### src/rtl/mac_result_drain.sv
`default_nettype none
// ============================================================================
// Module      : mac_result_drain
// Description : Snapshots the packed accumulator word of the precision-
//               scalable MAC on a capture strobe. It splits the word into its
//               per-lane sub-accumulators, sign-extends each lane to full
//               width and streams one lane per beat over valid/ready.
// Revision    : 1.0 - initial release
// ============================================================================
module mac_result_drain #(
  parameter  int W_WIDTH         = 8,
  parameter  int A_WIDTH         = 8,
  parameter  int PLUS_WIDTH      = 4,
  parameter  int CONFIG_AW_WIDTH = 1,
  localparam int BLOCK_NB        = 2 ** CONFIG_AW_WIDTH,
  localparam int Z_WIDTH         = W_WIDTH + A_WIDTH + BLOCK_NB * PLUS_WIDTH,
  localparam int LANE_IDX_WIDTH  = CONFIG_AW_WIDTH
) (
  input  logic                       clk,
  input  logic                       rst,        // async, active-low
  input  logic                       capture,
  input  logic [CONFIG_AW_WIDTH-1:0] config_aw,
  input  logic [Z_WIDTH-1:0]         z,
  output logic                       cap_ready,
  output logic                       r_valid,
  input  logic                       r_ready,
  output logic [Z_WIDTH-1:0]         r_data,
  output logic [LANE_IDX_WIDTH-1:0]  r_lane,
  output logic                       r_last,
  output logic                       overrun
);

  // log2 of the lane count; ranges 0..CONFIG_AW_WIDTH
  localparam int c_LG_W = $clog2(CONFIG_AW_WIDTH + 1);

  localparam logic [0:0] c_IDLE = 1'b0;
  localparam logic [0:0] c_SEND = 1'b1;

  logic [0:0]                r_state;
  logic [Z_WIDTH-1:0]        r_z;
  logic [c_LG_W-1:0]         r_lg;
  logic [LANE_IDX_WIDTH-1:0] r_cnt;
  logic                      r_ovr;

  logic                      w_send;
  logic                      w_is_last;
  logic                      w_accept;
  logic [c_LG_W-1:0]         w_cap_lg;
  logic [LANE_IDX_WIDTH-1:0] w_last_idx;
  logic [Z_WIDTH-1:0]        w_mode_lane [0:CONFIG_AW_WIDTH];

  // Clamp the requested lane count to the number of physical blocks
  always_comb begin
    w_cap_lg = c_LG_W'(CONFIG_AW_WIDTH);
    if (int'(config_aw) < CONFIG_AW_WIDTH) w_cap_lg = c_LG_W'(config_aw);
  end

  // Index of the final lane of the captured word: L-1
  always_comb begin
    w_last_idx = LANE_IDX_WIDTH'((32'd1 << r_lg) - 32'd1);
  end

  // One sign-extended candidate per precision mode, all from captured state
  for (genvar g = 0; g <= CONFIG_AW_WIDTH; g++) begin : g_mode
    localparam int LW = Z_WIDTH >> g;
    if (g == 0) begin : g_full
      assign w_mode_lane[g] = r_z;
    end else begin : g_split
      logic [LW-1:0] w_lane;
      assign w_lane         = LW'(r_z >> (LW * int'(r_cnt)));
      assign w_mode_lane[g] = {{(Z_WIDTH - LW){w_lane[LW-1]}}, w_lane};
    end
  end

  assign w_send    = (r_state == c_SEND);
  assign w_is_last = (r_cnt == w_last_idx);
  assign cap_ready = !w_send || (r_ready && w_is_last);
  assign w_accept  = capture && cap_ready;

  // Outputs are decoded from registered state only; quiet while idle
  assign r_valid = w_send;
  assign r_lane  = w_send ? r_cnt : '0;
  assign r_last  = w_send && w_is_last;
  assign r_data  = w_send ? w_mode_lane[r_lg] : '0;
  assign overrun = r_ovr;

  // Capture/stream state machine with lane counter
  always_ff @(posedge clk or negedge rst) begin
    if (!rst) begin
      r_state <= c_IDLE;
      r_z     <= '0;
      r_lg    <= '0;
      r_cnt   <= '0;
    end else if (w_accept) begin
      r_state <= c_SEND;
      r_z     <= z;
      r_lg    <= w_cap_lg;
      r_cnt   <= '0;
    end else if (w_send && r_ready) begin
      if (w_is_last) begin
        r_state <= c_IDLE;
        r_cnt   <= '0;
      end else begin
        r_cnt   <= r_cnt + 1'b1;
      end
    end
  end

  // Sticky flag for captures dropped while a word is still draining
  always_ff @(posedge clk or negedge rst) begin
    if (!rst) begin
      r_ovr <= 1'b0;
    end else if (capture && !cap_ready) begin
      r_ovr <= 1'b1;
    end
  end

endmodule
`default_nettype wire

### config.mk
export PLATFORM = ihp-sg13g2
export DESIGN_NAME = mac_result_drain
export DESIGN_NICKNAME = d
export VERILOG_FILES = /design/src/rtl/mac_result_drain.sv
export SDC_FILE = /design/constraint.sdc
export NUM_CORES = 1
export LEC_CHECK = 0
export BUFFER_PORTS_ARGS = -buffer_cell sg13g2_buf_2
export CAP_MARGIN = 10
export CORE_ASPECT_RATIO = 1.1
export CORE_MARGIN = 20
export CORE_UTILIZATION = 40
export DETAILED_ROUTE_END_ITERATION = 10
export GPL_ROUTABILITY_DRIVEN = 0
export PLACE_DENSITY = 0.66
export SLEW_MARGIN = 10
export SYNTH_ARGS = -nofsm -noshare
export SYNTH_HDL_FRONTEND = slang
export SYNTH_SLANG_ARGS = --single-unit
### constraint.sdc
create_clock -name clk -period 1.3 [get_ports clk]
set_input_delay 0.26 -clock clk [delete_from_list [all_inputs] [get_ports clk]]
set_output_delay 0.26 -clock clk [all_outputs]
set_load 0.01 [all_outputs]
==> metrics.txt, run 1 <==
# hold bufs at CTS=0; GR Util Metal4=0; Net Sw Frac=0.298; Lkg Pwr=~220 nW; CTS tree=done; CTS H-tree lvls=2; status=completed; reg2reg start=r_lg; Rel. slew slack=0.926; Max Clock Skew=~0.0066 ns; Metal2 Use GR=0.138; Worst Hold Endpoint=r_z[19]; CP max stage cell=dfrbpq_2; #FFs+latches synth=28; setup slack, reg-to-reg=0.17 ns; Inst Count DP=roughly 220; Yosys top cell by area=dfrbpq_1; die outline width=around 120 um; Mapped Cells=between 150 and 200; Vias/cell=about 5.6; CTS sink count=28; FF-to-FF path depth=5; CP Launch Type=register; WP data required=1.04 ns; Crit Path Max Fanout=7; MaxCap Viol Count=0; share of layout cells above drive strength 1=0.320; syn nets=182; Rows=22; core area=between 6000 and 7000 um^2; fmax=798 MHz; fin crit share=0.964; Clk Latency, worst-skew pair=~0.20 ns; CP Buf/Inv Count=2; initial drt markers=just under 70; Crit Path Class=reg2out; fin nets=around 260; P_int=around 2.7 mW; Post-Layout Cell Count=231; crit path cell chain=mux2_1 > nand2_2 > buf_1 > a21oi_1 > buf_2; Power Density=1130 nW/um^2; Max Buffers Root-to-Sink=2; largest cells by area after synthesis=dfrbpq_1 49%, mux2_1 17%, a21oi_1 7.8%; Initial Util=0.422; reg-to-reg endpoint=r_z[13]; Netlist Area Pre-Place=2780 um^2; most frequent cells after synthesis=28 x dfrbpq_1, 28 x nand2_1, 26 x mux2_1, 24 x a21oi_1, 12 x nand3_1; Final Slew Violations=0; CP endpoint kind=output pin; initial antenna violation count=0; HPWL Detailed=4930 um; Syn Area/Cell=18.2 um^2; post-synth top area share=0.493; Worst path max stage delay=roughly 0.23 ns; Fill cells=between 300 and 400; VDD IR max=6.21 mV; Routed WL=6050 um; antenna diode instance count=0; Netlist cell types=16; main flop type after synthesis=dfrbpq_1; first-pass GRT wire length=between 8000 and 9000 um; num ports=slightly below 60; vias in the first global route=between 1000 and 1500; clock root buffer=buf_4; GRT Residual Overflow=0; Psw=~1.2 mW; CTS Buf Count=5; slew of the pin with the lowest slew margin=0.187 ns; Die Height=roughly 130 um; Crit path max-delay family=flip-flops; DR pass1 iterations=4; GRT busiest layer=Metal2; WHS Path Cells=2; WL per Instance=roughly 26 um; post-route minimum period=1.25 ns; hold_sp=z[19]; tap cells=0; Final ANT Viol Nets=0; worst hold path class=in2reg; Sequential Power Share=0.499; Seq/Total Area, Yosys=0.493; die area=15200 um^2; dpl ws=approximately 0.15 ns; synth warn=1; final hold violations=0; Metal3 usage=0.0901; Arrival @ worst endpoint=between 0.9 and 1 ns; via count=around 1300; count of final setup violators=0; overall routing resource usage=0.0554; post-detailed-route DRC marker count=0; synthesis-to-finish area growth=22.7%; clock network power share=0.081; final worst slack=~0.047 ns; Clk pin slew, worst setup/hold paths=approximately 0.050 ns; combinational power share=0.420; Buffers on Ports=57; largest net degree at the start of global routing=9; max-fanout violation count=0
-- layout by cell type, fill, tap and decap left out --
cell type  Yosys  layout
a21oi_1       24      24
a221oi_1       1       1
and2_1         2       2
buf_1          8      22
buf_2          0      61
buf_4          0       7
buf_8          3       1
dfrbpq_1      28      26
dfrbpq_2       0       2
inv_1          5       4
inv_2          0       1
mux2_1        26      26
nand2_1       28      26
nand2_2        0       2
nand2b_1       4       4
nand3_1       12      12
nor2_1         2       2
nor2b_1        1       1
o21ai_1        6       6
xor2_1         1       1
-- through the flow --
step	TNS [ns]	cell area, um^2	hold slack (ns)	power [mW]	util
2_1_floorplan	0	2780	0.284	2.99	-
3_3_place_gp	0	3290	0.276	3.53	0.499
3_5_place_dp	0	3290	0.278	3.54	0.499
4_1_cts	0	3370	0.242	3.86	0.512
5_1_grt	-0.00168	3410	0.239	4.09	0.518
6_report	0	3410	0.248	3.87	0.518
-- worst max-delay path by stage --
stage	from	endpoint	slack [ns]	depth (start not counted)
floorplan	r_cnt	r_data[12]	0.33	5
global placement	capture	r_z[13]	0.16	6
detailed placement	r_cnt	r_data[0]	0.15	5
CTS	r_lg	r_data[0]	0.02	5
global route	r_cnt	r_data[14]	-0.002	5
finish	r_cnt	r_data[12]	0.05	5
-- final cells by class --
type,instances,area [um^2],area share
timing repair buffer,86,766,0.224
sequential,28,1380,0.403
multi-input combinational,107,1170,0.343
clock buffer,5,72.6,0.0213
inverter,5,29.0,0.00851
-- power groups by stage --
stage	sequential (mW)	clock [mW]	combinational, mW
after floorplan	1.84	0	1.15
after global placement	1.94	0	1.59
after detailed placement	1.94	0	1.59
after CTS	1.93	0.319	1.61
after global routing	1.97	0.341	1.78
final	1.93	0.312	1.62
-- cell families (layout without fill, tap and decap cells) --
group                     after synthesis  in the layout  share of synthesized area
muxes                                  26             26                      0.170
and+or+nand+nor                        49             49                      0.140
DFF                                    28             28                      0.493
AOI/OAI and AO/OA                      31             31                      0.103
buffers and inverters                  18             96                     0.0887
xor gates and xnor gates                1              1                    0.00522
-- flip-flops by register name, summed over array words and instances (netlist names) --
signal,cells
r_valid,1
r_lg,1
r_z,24
overrun,1
r_cnt,1
-- routing by layer --
metal | part of all wire | routed length (um)
Metal2 | 0.52 | 3120
Metal3 | 0.47 | 2850
Metal4 | 0.013 | 81
Metal5 | 0 | 0
-- repair_timing --
action	in CTS	in global routing
pin swaps	0	0
setup endpoints to repair	13	18
cloned	0	0
setup buffers	0	3
gates resized for setup	6	3
Power figures use the tool's default switching activity.
==> run 2: changes to the inputs <==
==> constraint.sdc (replaced) <==
create_clock -name clk -period 1.3 [get_ports clk]
set_input_delay 0.13 -clock clk [delete_from_list [all_inputs] [get_ports clk]]
set_output_delay 0.13 -clock clk [all_outputs]
set_load 0.01 [all_outputs]
==> metrics.txt, run 2 (same netlist as run 1, synthesis figures left out) <==
worst hold path class=in2reg (unchanged); slew of the pin with the lowest slew margin=0.258 ns (was 0.187 ns); crit path cell chain=buf_2 > mux2_1 > nand2_1 > buf_1 > a21oi_1 > buf_2 (was mux2_1 > nand2_2 > buf_1 > a21oi_1 > buf_2); Crit Path Class=reg2out (unchanged); Final ANT Viol Nets=0 (unchanged); CP Buf/Inv Count=3 (was 2); CP endpoint kind=output pin (unchanged); RSZ-0062 raised after global routing=no; Most flops, register=r_z (unchanged); Worst path max stage delay=0.20 ns (was 0.23 ns); CTS Buf Count=5 (unchanged); num ports=58 (unchanged); count of final setup violators=0 (unchanged); CTS H-tree lvls=2 (unchanged); Hold Slack=0.117 ns (was 0.248 ns); post-route minimum period=1.20 ns (was 1.25 ns); fin nets=256 (was 262); dpl ws=0.183 ns (was 0.148 ns); Clk Latency, worst-skew pair=0.20 ns (about the same); Vias/cell=5.56 (about the same); WHS Path Cells=2 (unchanged); Lkg Pwr=221 nW (was 219 nW); Arrival @ worst endpoint=1.07 ns (was 0.99 ns); overall routing resource usage=0.0558 (was 0.0554); reg2reg start=r_lg (unchanged); fmax=830 MHz (was 798 MHz); HPWL Detailed=4940 um (was 4930 um); Max Clock Skew=0.00431 ns (was 0.00658 ns); Final Slew Violations=0 (unchanged); tap cells=0 (unchanged); most common cell after layout, fill and taps aside=buf_2 (unchanged); VDD IR max=8.40 mV (was 6.21 mV); setup TNS=0 ns (unchanged); Die Height=127 um (unchanged); Clk pin slew, worst setup/hold paths=0.05 ns (about the same); # hold bufs at CTS=0 (unchanged); post-detailed-route DRC marker count=0 (unchanged); WP data required=1.17 ns (was 1.04 ns); clock root buffer=buf_4 (unchanged); Buffers on Ports=57 (unchanged); status=completed (unchanged); Rows=22 (unchanged); die area=15200 um^2 (unchanged); share of layout cells above drive strength 1=0.307 (was 0.320); CP max stage cell=dfrbpq_1 (was dfrbpq_2); initial drt markers=53 (was 69); synthesis-to-finish area growth=20.0% (was 22.7%); first-pass GRT wire length=8970 um (was 8830 um); hold_sp=z[5] (was z[19]); CP Launch Type=register (unchanged); fin crit share=0.927 (was 0.964); FF-to-FF path depth=4 (was 5); die outline width=120 um (unchanged); WL per Instance=26.5 um (was 26.2 um); max-fanout violation count=0 (unchanged); vias in the first global route=1342 (was 1323); most frequent CP cell=buf_2; CTS tree=done (unchanged); Crit path max-delay family=buffers and inverters (was flip-flops); final hold violations=0 (unchanged); reg-to-reg endpoint=r_z[9] (was r_z[13]); GRT Residual Overflow=0 (unchanged); setup repair bufs after CTS=0 (unchanged); final worst slack=0.0954 ns (was 0.0467 ns); Largest register FFs=24 (unchanged); initial antenna violation count=0 (unchanged); Worst Hold Endpoint=r_z[5] (was r_z[19]); Power Density=1140 nW/um^2 (was 1130 nW/um^2); Rel. slew slack=0.897 (was 0.926); setup slack, reg-to-reg=0.19 ns (was 0.17 ns); Fill cells=388 (was 383); DR pass1 iterations=4 (unchanged); Max Buffers Root-to-Sink=2 (unchanged); via count=1250 (was 1285); MaxCap Viol Count=0 (unchanged); CTS sink count=28 (unchanged); largest net degree at the start of global routing=9 (unchanged); antenna diode instance count=0 (unchanged); core area=6590 um^2 (unchanged); Routed WL=5960 um (was 6050 um); Pwr Total=3.81 mW (was 3.87 mW); Crit Path Max Fanout=7 (unchanged); Initial Util=0.422 (unchanged); commonest non-fill, non-tap cells in the layout=62 x buf_2, 28 x dfrbpq_1, 27 x nand2_1 (was 61 x buf_2, 26 x nand2_1, 26 x mux2_1, 26 x dfrbpq_1, 24 x a21oi_1)
run 2: through the flow:
stage          utilization  instances  instance area, um^2
5_1_grt              0.507        225                 3340
6_report             0.507        225                 3340
3_5_place_dp         0.493        220                 3250
3_3_place_gp         0.493        220                 3250
4_1_cts              0.505        225                 3320
2_1_floorplan            -        153                 2780
run 2: how the worst max path moves through the flow:
stage               start         end  slack [ns]  cells after the start
CTS                 r_cnt   r_data[0]       0.008                      6
global placement    r_cnt   r_data[2]        0.16                      6
global route        r_cnt  r_data[15]       0.004                      6
detailed placement  r_cnt   r_data[0]        0.18                      6
floorplan            r_lg     r_z[23]        0.33                      6
finish              r_cnt  r_data[15]         0.1                      6
run 2: worst register-to-register path, stage delays in order (launching register included):
cell and delay, ns:
dfrbpq_1 0.21, xor2_1 0.14, o21ai_1 0.23, buf_1 0.22, mux2_1 0.20
run 2: area by class of cell:
type	count	area [um^2]	share of cell area
clock buffer	5	72.6	0.0217
inverter	5	27.2	0.00815
multi-input combinational	107	1170	0.349
sequential	28	1370	0.411
timing repair buffer	80	700	0.210
run 2: report_power, final:
group	switching [mW]	total, mW	internal, mW
combinational	0.771	1.59	0.824
sequential	0.197	1.90	1.71
clock	0.169	0.311	0.142
total	1.14	3.81	2.67
run 2: repair_timing:
item                       4_1_cts  5_1_grt
setup endpoints to repair        7       18
gates cloned                     0        0
resized for setup                1        5
run 2: per-layer routing:
layer | vias up | track usage | wire length (um)
Metal1 | 689 | - | -
Metal2 | 543 | 0.142 | 3090
Metal3 | 18 | 0.0885 | 2770
Metal4 | 0 | 0 | 105
Metal5 | - | 0 | 0
==> run 3: changes to the inputs <==
--- a/config.mk
+++ b/config.mk
@@ -13,6 +13,7 @@
 export DETAILED_ROUTE_END_ITERATION = 10
 export GPL_ROUTABILITY_DRIVEN = 0
 export PLACE_DENSITY = 0.66
+export SETUP_SLACK_MARGIN = 0.3
 export SLEW_MARGIN = 10
 export SYNTH_ARGS = -nofsm -noshare
 export SYNTH_HDL_FRONTEND = slang
==> constraint.sdc (replaced) <==
create_clock -name clk -period 1.5 [get_ports clk]
set_input_delay 0.15 -clock clk [delete_from_list [all_inputs] [get_ports clk]]
set_output_delay 0.15 -clock clk [all_outputs]
set_load 0.01 [all_outputs]
==> metrics.txt, run 3 (same netlist as run 1, synthesis figures left out) <==
status=completed (unchanged); VDD IR max=15.2 mV (was 8.40 mV); Largest register FFs=24 (unchanged); share of layout cells above drive strength 1=0.348 (was 0.307); WL per Instance=25.7 um (was 26.5 um); count of final setup violators=0 (unchanged); Power Density=986 nW/um^2 (was 1140 nW/um^2); Psw=1.01 mW (was 1.14 mW); Sequential Power Share=0.488 (was 0.500); combinational power share=0.432 (was 0.419); final worst slack=0.364 ns (was 0.0954 ns); HPWL Detailed=4760 um (was 4940 um); most common cell after layout, fill and taps aside=buf_2 (unchanged); WP data required=1.35 ns (was 1.17 ns); post-detailed-route DRC marker count=0 (unchanged); WP depth=5 (was 6); Post-Layout Cell Count=230 (was 225); WHS Path Cells=3 (was 2); slew of the pin with the lowest slew margin=0.233 ns (was 0.258 ns); core area=6590 um^2 (unchanged); largest net degree at the start of global routing=9 (unchanged); final core utilization=0.521 (was 0.507); Final Cell Area=3430 um^2 (was 3340 um^2); Lkg Pwr=214 nW (was 221 nW); tap cells=0 (unchanged); Rows=22 (unchanged); CP Launch Type=register (unchanged); via count=1267 (was 1250); Crit Path Max Fanout=7 (unchanged); CTS tree=done (unchanged); Fill cells=401 (was 388); setup TNS=0 ns (unchanged); FF-to-FF path depth=5 (was 4); Crit path max-delay family=buffers and inverters (unchanged); Crit Path Class=reg2out (unchanged); Vias/cell=5.51 (was 5.56); Most flops, register=r_z (unchanged); P_int=2.38 mW (was 2.67 mW); dpl ws=0.329 ns (was 0.183 ns); setup slack, reg-to-reg=0.42 ns (was 0.19 ns); Die Height=127 um (unchanged); CTS sink count=28 (unchanged); Initial Util=0.422 (unchanged); Final ANT Viol Nets=0 (unchanged); num ports=58 (unchanged); die outline width=120 um (unchanged); synthesis-to-finish area growth=23.5% (was 20.0%); most frequent CP cell=buf_2 (unchanged); Worst path max stage delay=0.23 ns (was 0.20 ns); antenna diode instance count=0 (unchanged); CP Buf/Inv Count=3 (unchanged); Arrival @ worst endpoint=0.99 ns (was 1.07 ns); Rel. slew slack=0.907 (was 0.897); DR pass1 iterations=4 (unchanged); Hold Slack=0.118 ns (was 0.117 ns); fmax=~880 MHz; CP endpoint kind=output pin (unchanged); DP Area=3240 um^2 (was 3250 um^2); Final Slew Violations=0 (unchanged); CTS H-tree lvls=2 (unchanged); Pwr Total=3.39 mW (was 3.81 mW); MaxCap Viol Count=0 (unchanged); Clk Latency, worst-skew pair=0.20 ns (about the same); initial drt markers=53 (unchanged); clock network power share=0.081 (was 0.082); Max Clock Skew=0.00487 ns (was 0.00431 ns); first-pass GRT wire length=9110 um (was 8970 um); Clk pin slew, worst setup/hold paths=0.05 ns (about the same); fin crit share=0.757; CP max stage cell=dfrbpq_2 (was dfrbpq_1); commonest non-fill, non-tap cells in the layout=63 x buf_2, 26 x nand2_1, 26 x mux2_1, 26 x dfrbpq_1, 23 x a21oi_1 (was 62 x buf_2, 28 x dfrbpq_1, 27 x nand2_1); post-route minimum period=~1.1 ns; Max Buffers Root-to-Sink=2 (unchanged); overall routing resource usage=0.0560 (was 0.0558); clock root buffer=buf_4 (unchanged); crit path cell chain=buf_4 > buf_2 > nand3_1 > a21oi_1 > buf_2 (was buf_2 > mux2_1 > nand2_1 > buf_1 > a21oi_1 > buf_2); # hold bufs at CTS=0 (unchanged); RSZ-0062 raised after global routing=no (unchanged); CTS Buf Count=5 (unchanged); Buffers on Ports=57 (unchanged); worst hold path class=in2reg (unchanged); final hold violations=0 (unchanged); Net Sw Frac=0.297 (was 0.298); Inst Count DP=216 (was 220); initial antenna violation count=0 (unchanged); Routed WL=5910 um (was 5960 um); fin nets=261 (was 256); max-fanout violation count=0 (unchanged); GRT Residual Overflow=0 (unchanged); die area=15200 um^2 (unchanged); vias in the first global route=1393 (was 1342)
-- run 3: changes by cell type in the layout (fill, tap and decap cells not counted), sizes merged --
cell / change
buf: +5
-- run 3: power by group through the flow --
stage | combinational [mW] | sequential (mW) | clock, mW
floorplan | 0.995 | 1.59 | 0
global placement | 1.37 | 1.66 | 0
detailed placement | 1.38 | 1.66 | 0
CTS | 1.42 | 1.66 | 0.281
global route | 1.61 | 1.69 | 0.307
finish | 1.46 | 1.65 | 0.273
-- run 3: cell type report --
type | instances | area [um^2] | share of cell area
flip-flops and latches | 28 | 1380 | 0.400
inverters | 5 | 34.5 | 0.0100
multi-input cells | 107 | 1180 | 0.342
clock buffers | 5 | 72.6 | 0.0211
repair buffers | 85 | 777 | 0.226
-- run 3: worst register-to-register path: cells and delay by family (launching register included) --
family,cells,stage delay (ns)
buffers and inverters,2,0.27
flip-flops,1,0.22
multiplexers,1,0.19
AO/OA/AOI/OAI,1,0.16
XOR/XNOR,1,0.14
-- run 3: timing repair --
| item | in CTS | in global routing |
|---|---|---|
| resized for setup | 12 | 9 |
| pin swaps | 0 | 1 |
| setup buffers | 0 | 9 |
| endpoints found under the setup margin | 24 | 25 |
-- run 3: worst paths after layout --
kind	start	to
max in group asynchronous	rst	r_z[6]
worst max-delay path	r_cnt	r_data[4]
worst min register to register	overrun	overrun
min in group asynchronous	rst	r_z[0]
worst max register to register	r_lg	r_z[8]
worst min-delay path	config_aw	r_lg
-- run 3: layer usage --
| metal | track usage | share of wire | vias to the layer above | wire (um) |
|---|---|---|---|---|
| Metal2 | 0.137 | 0.52 | 556 | 3090 |
| Metal4 | 0 | 0.0052 | 0 | 31 |
| Metal5 | 0 | 0 | - | 0 |
| Metal1 | - | - | 698 | - |
| Metal3 | 0.0930 | 0.47 | 13 | 2790 |
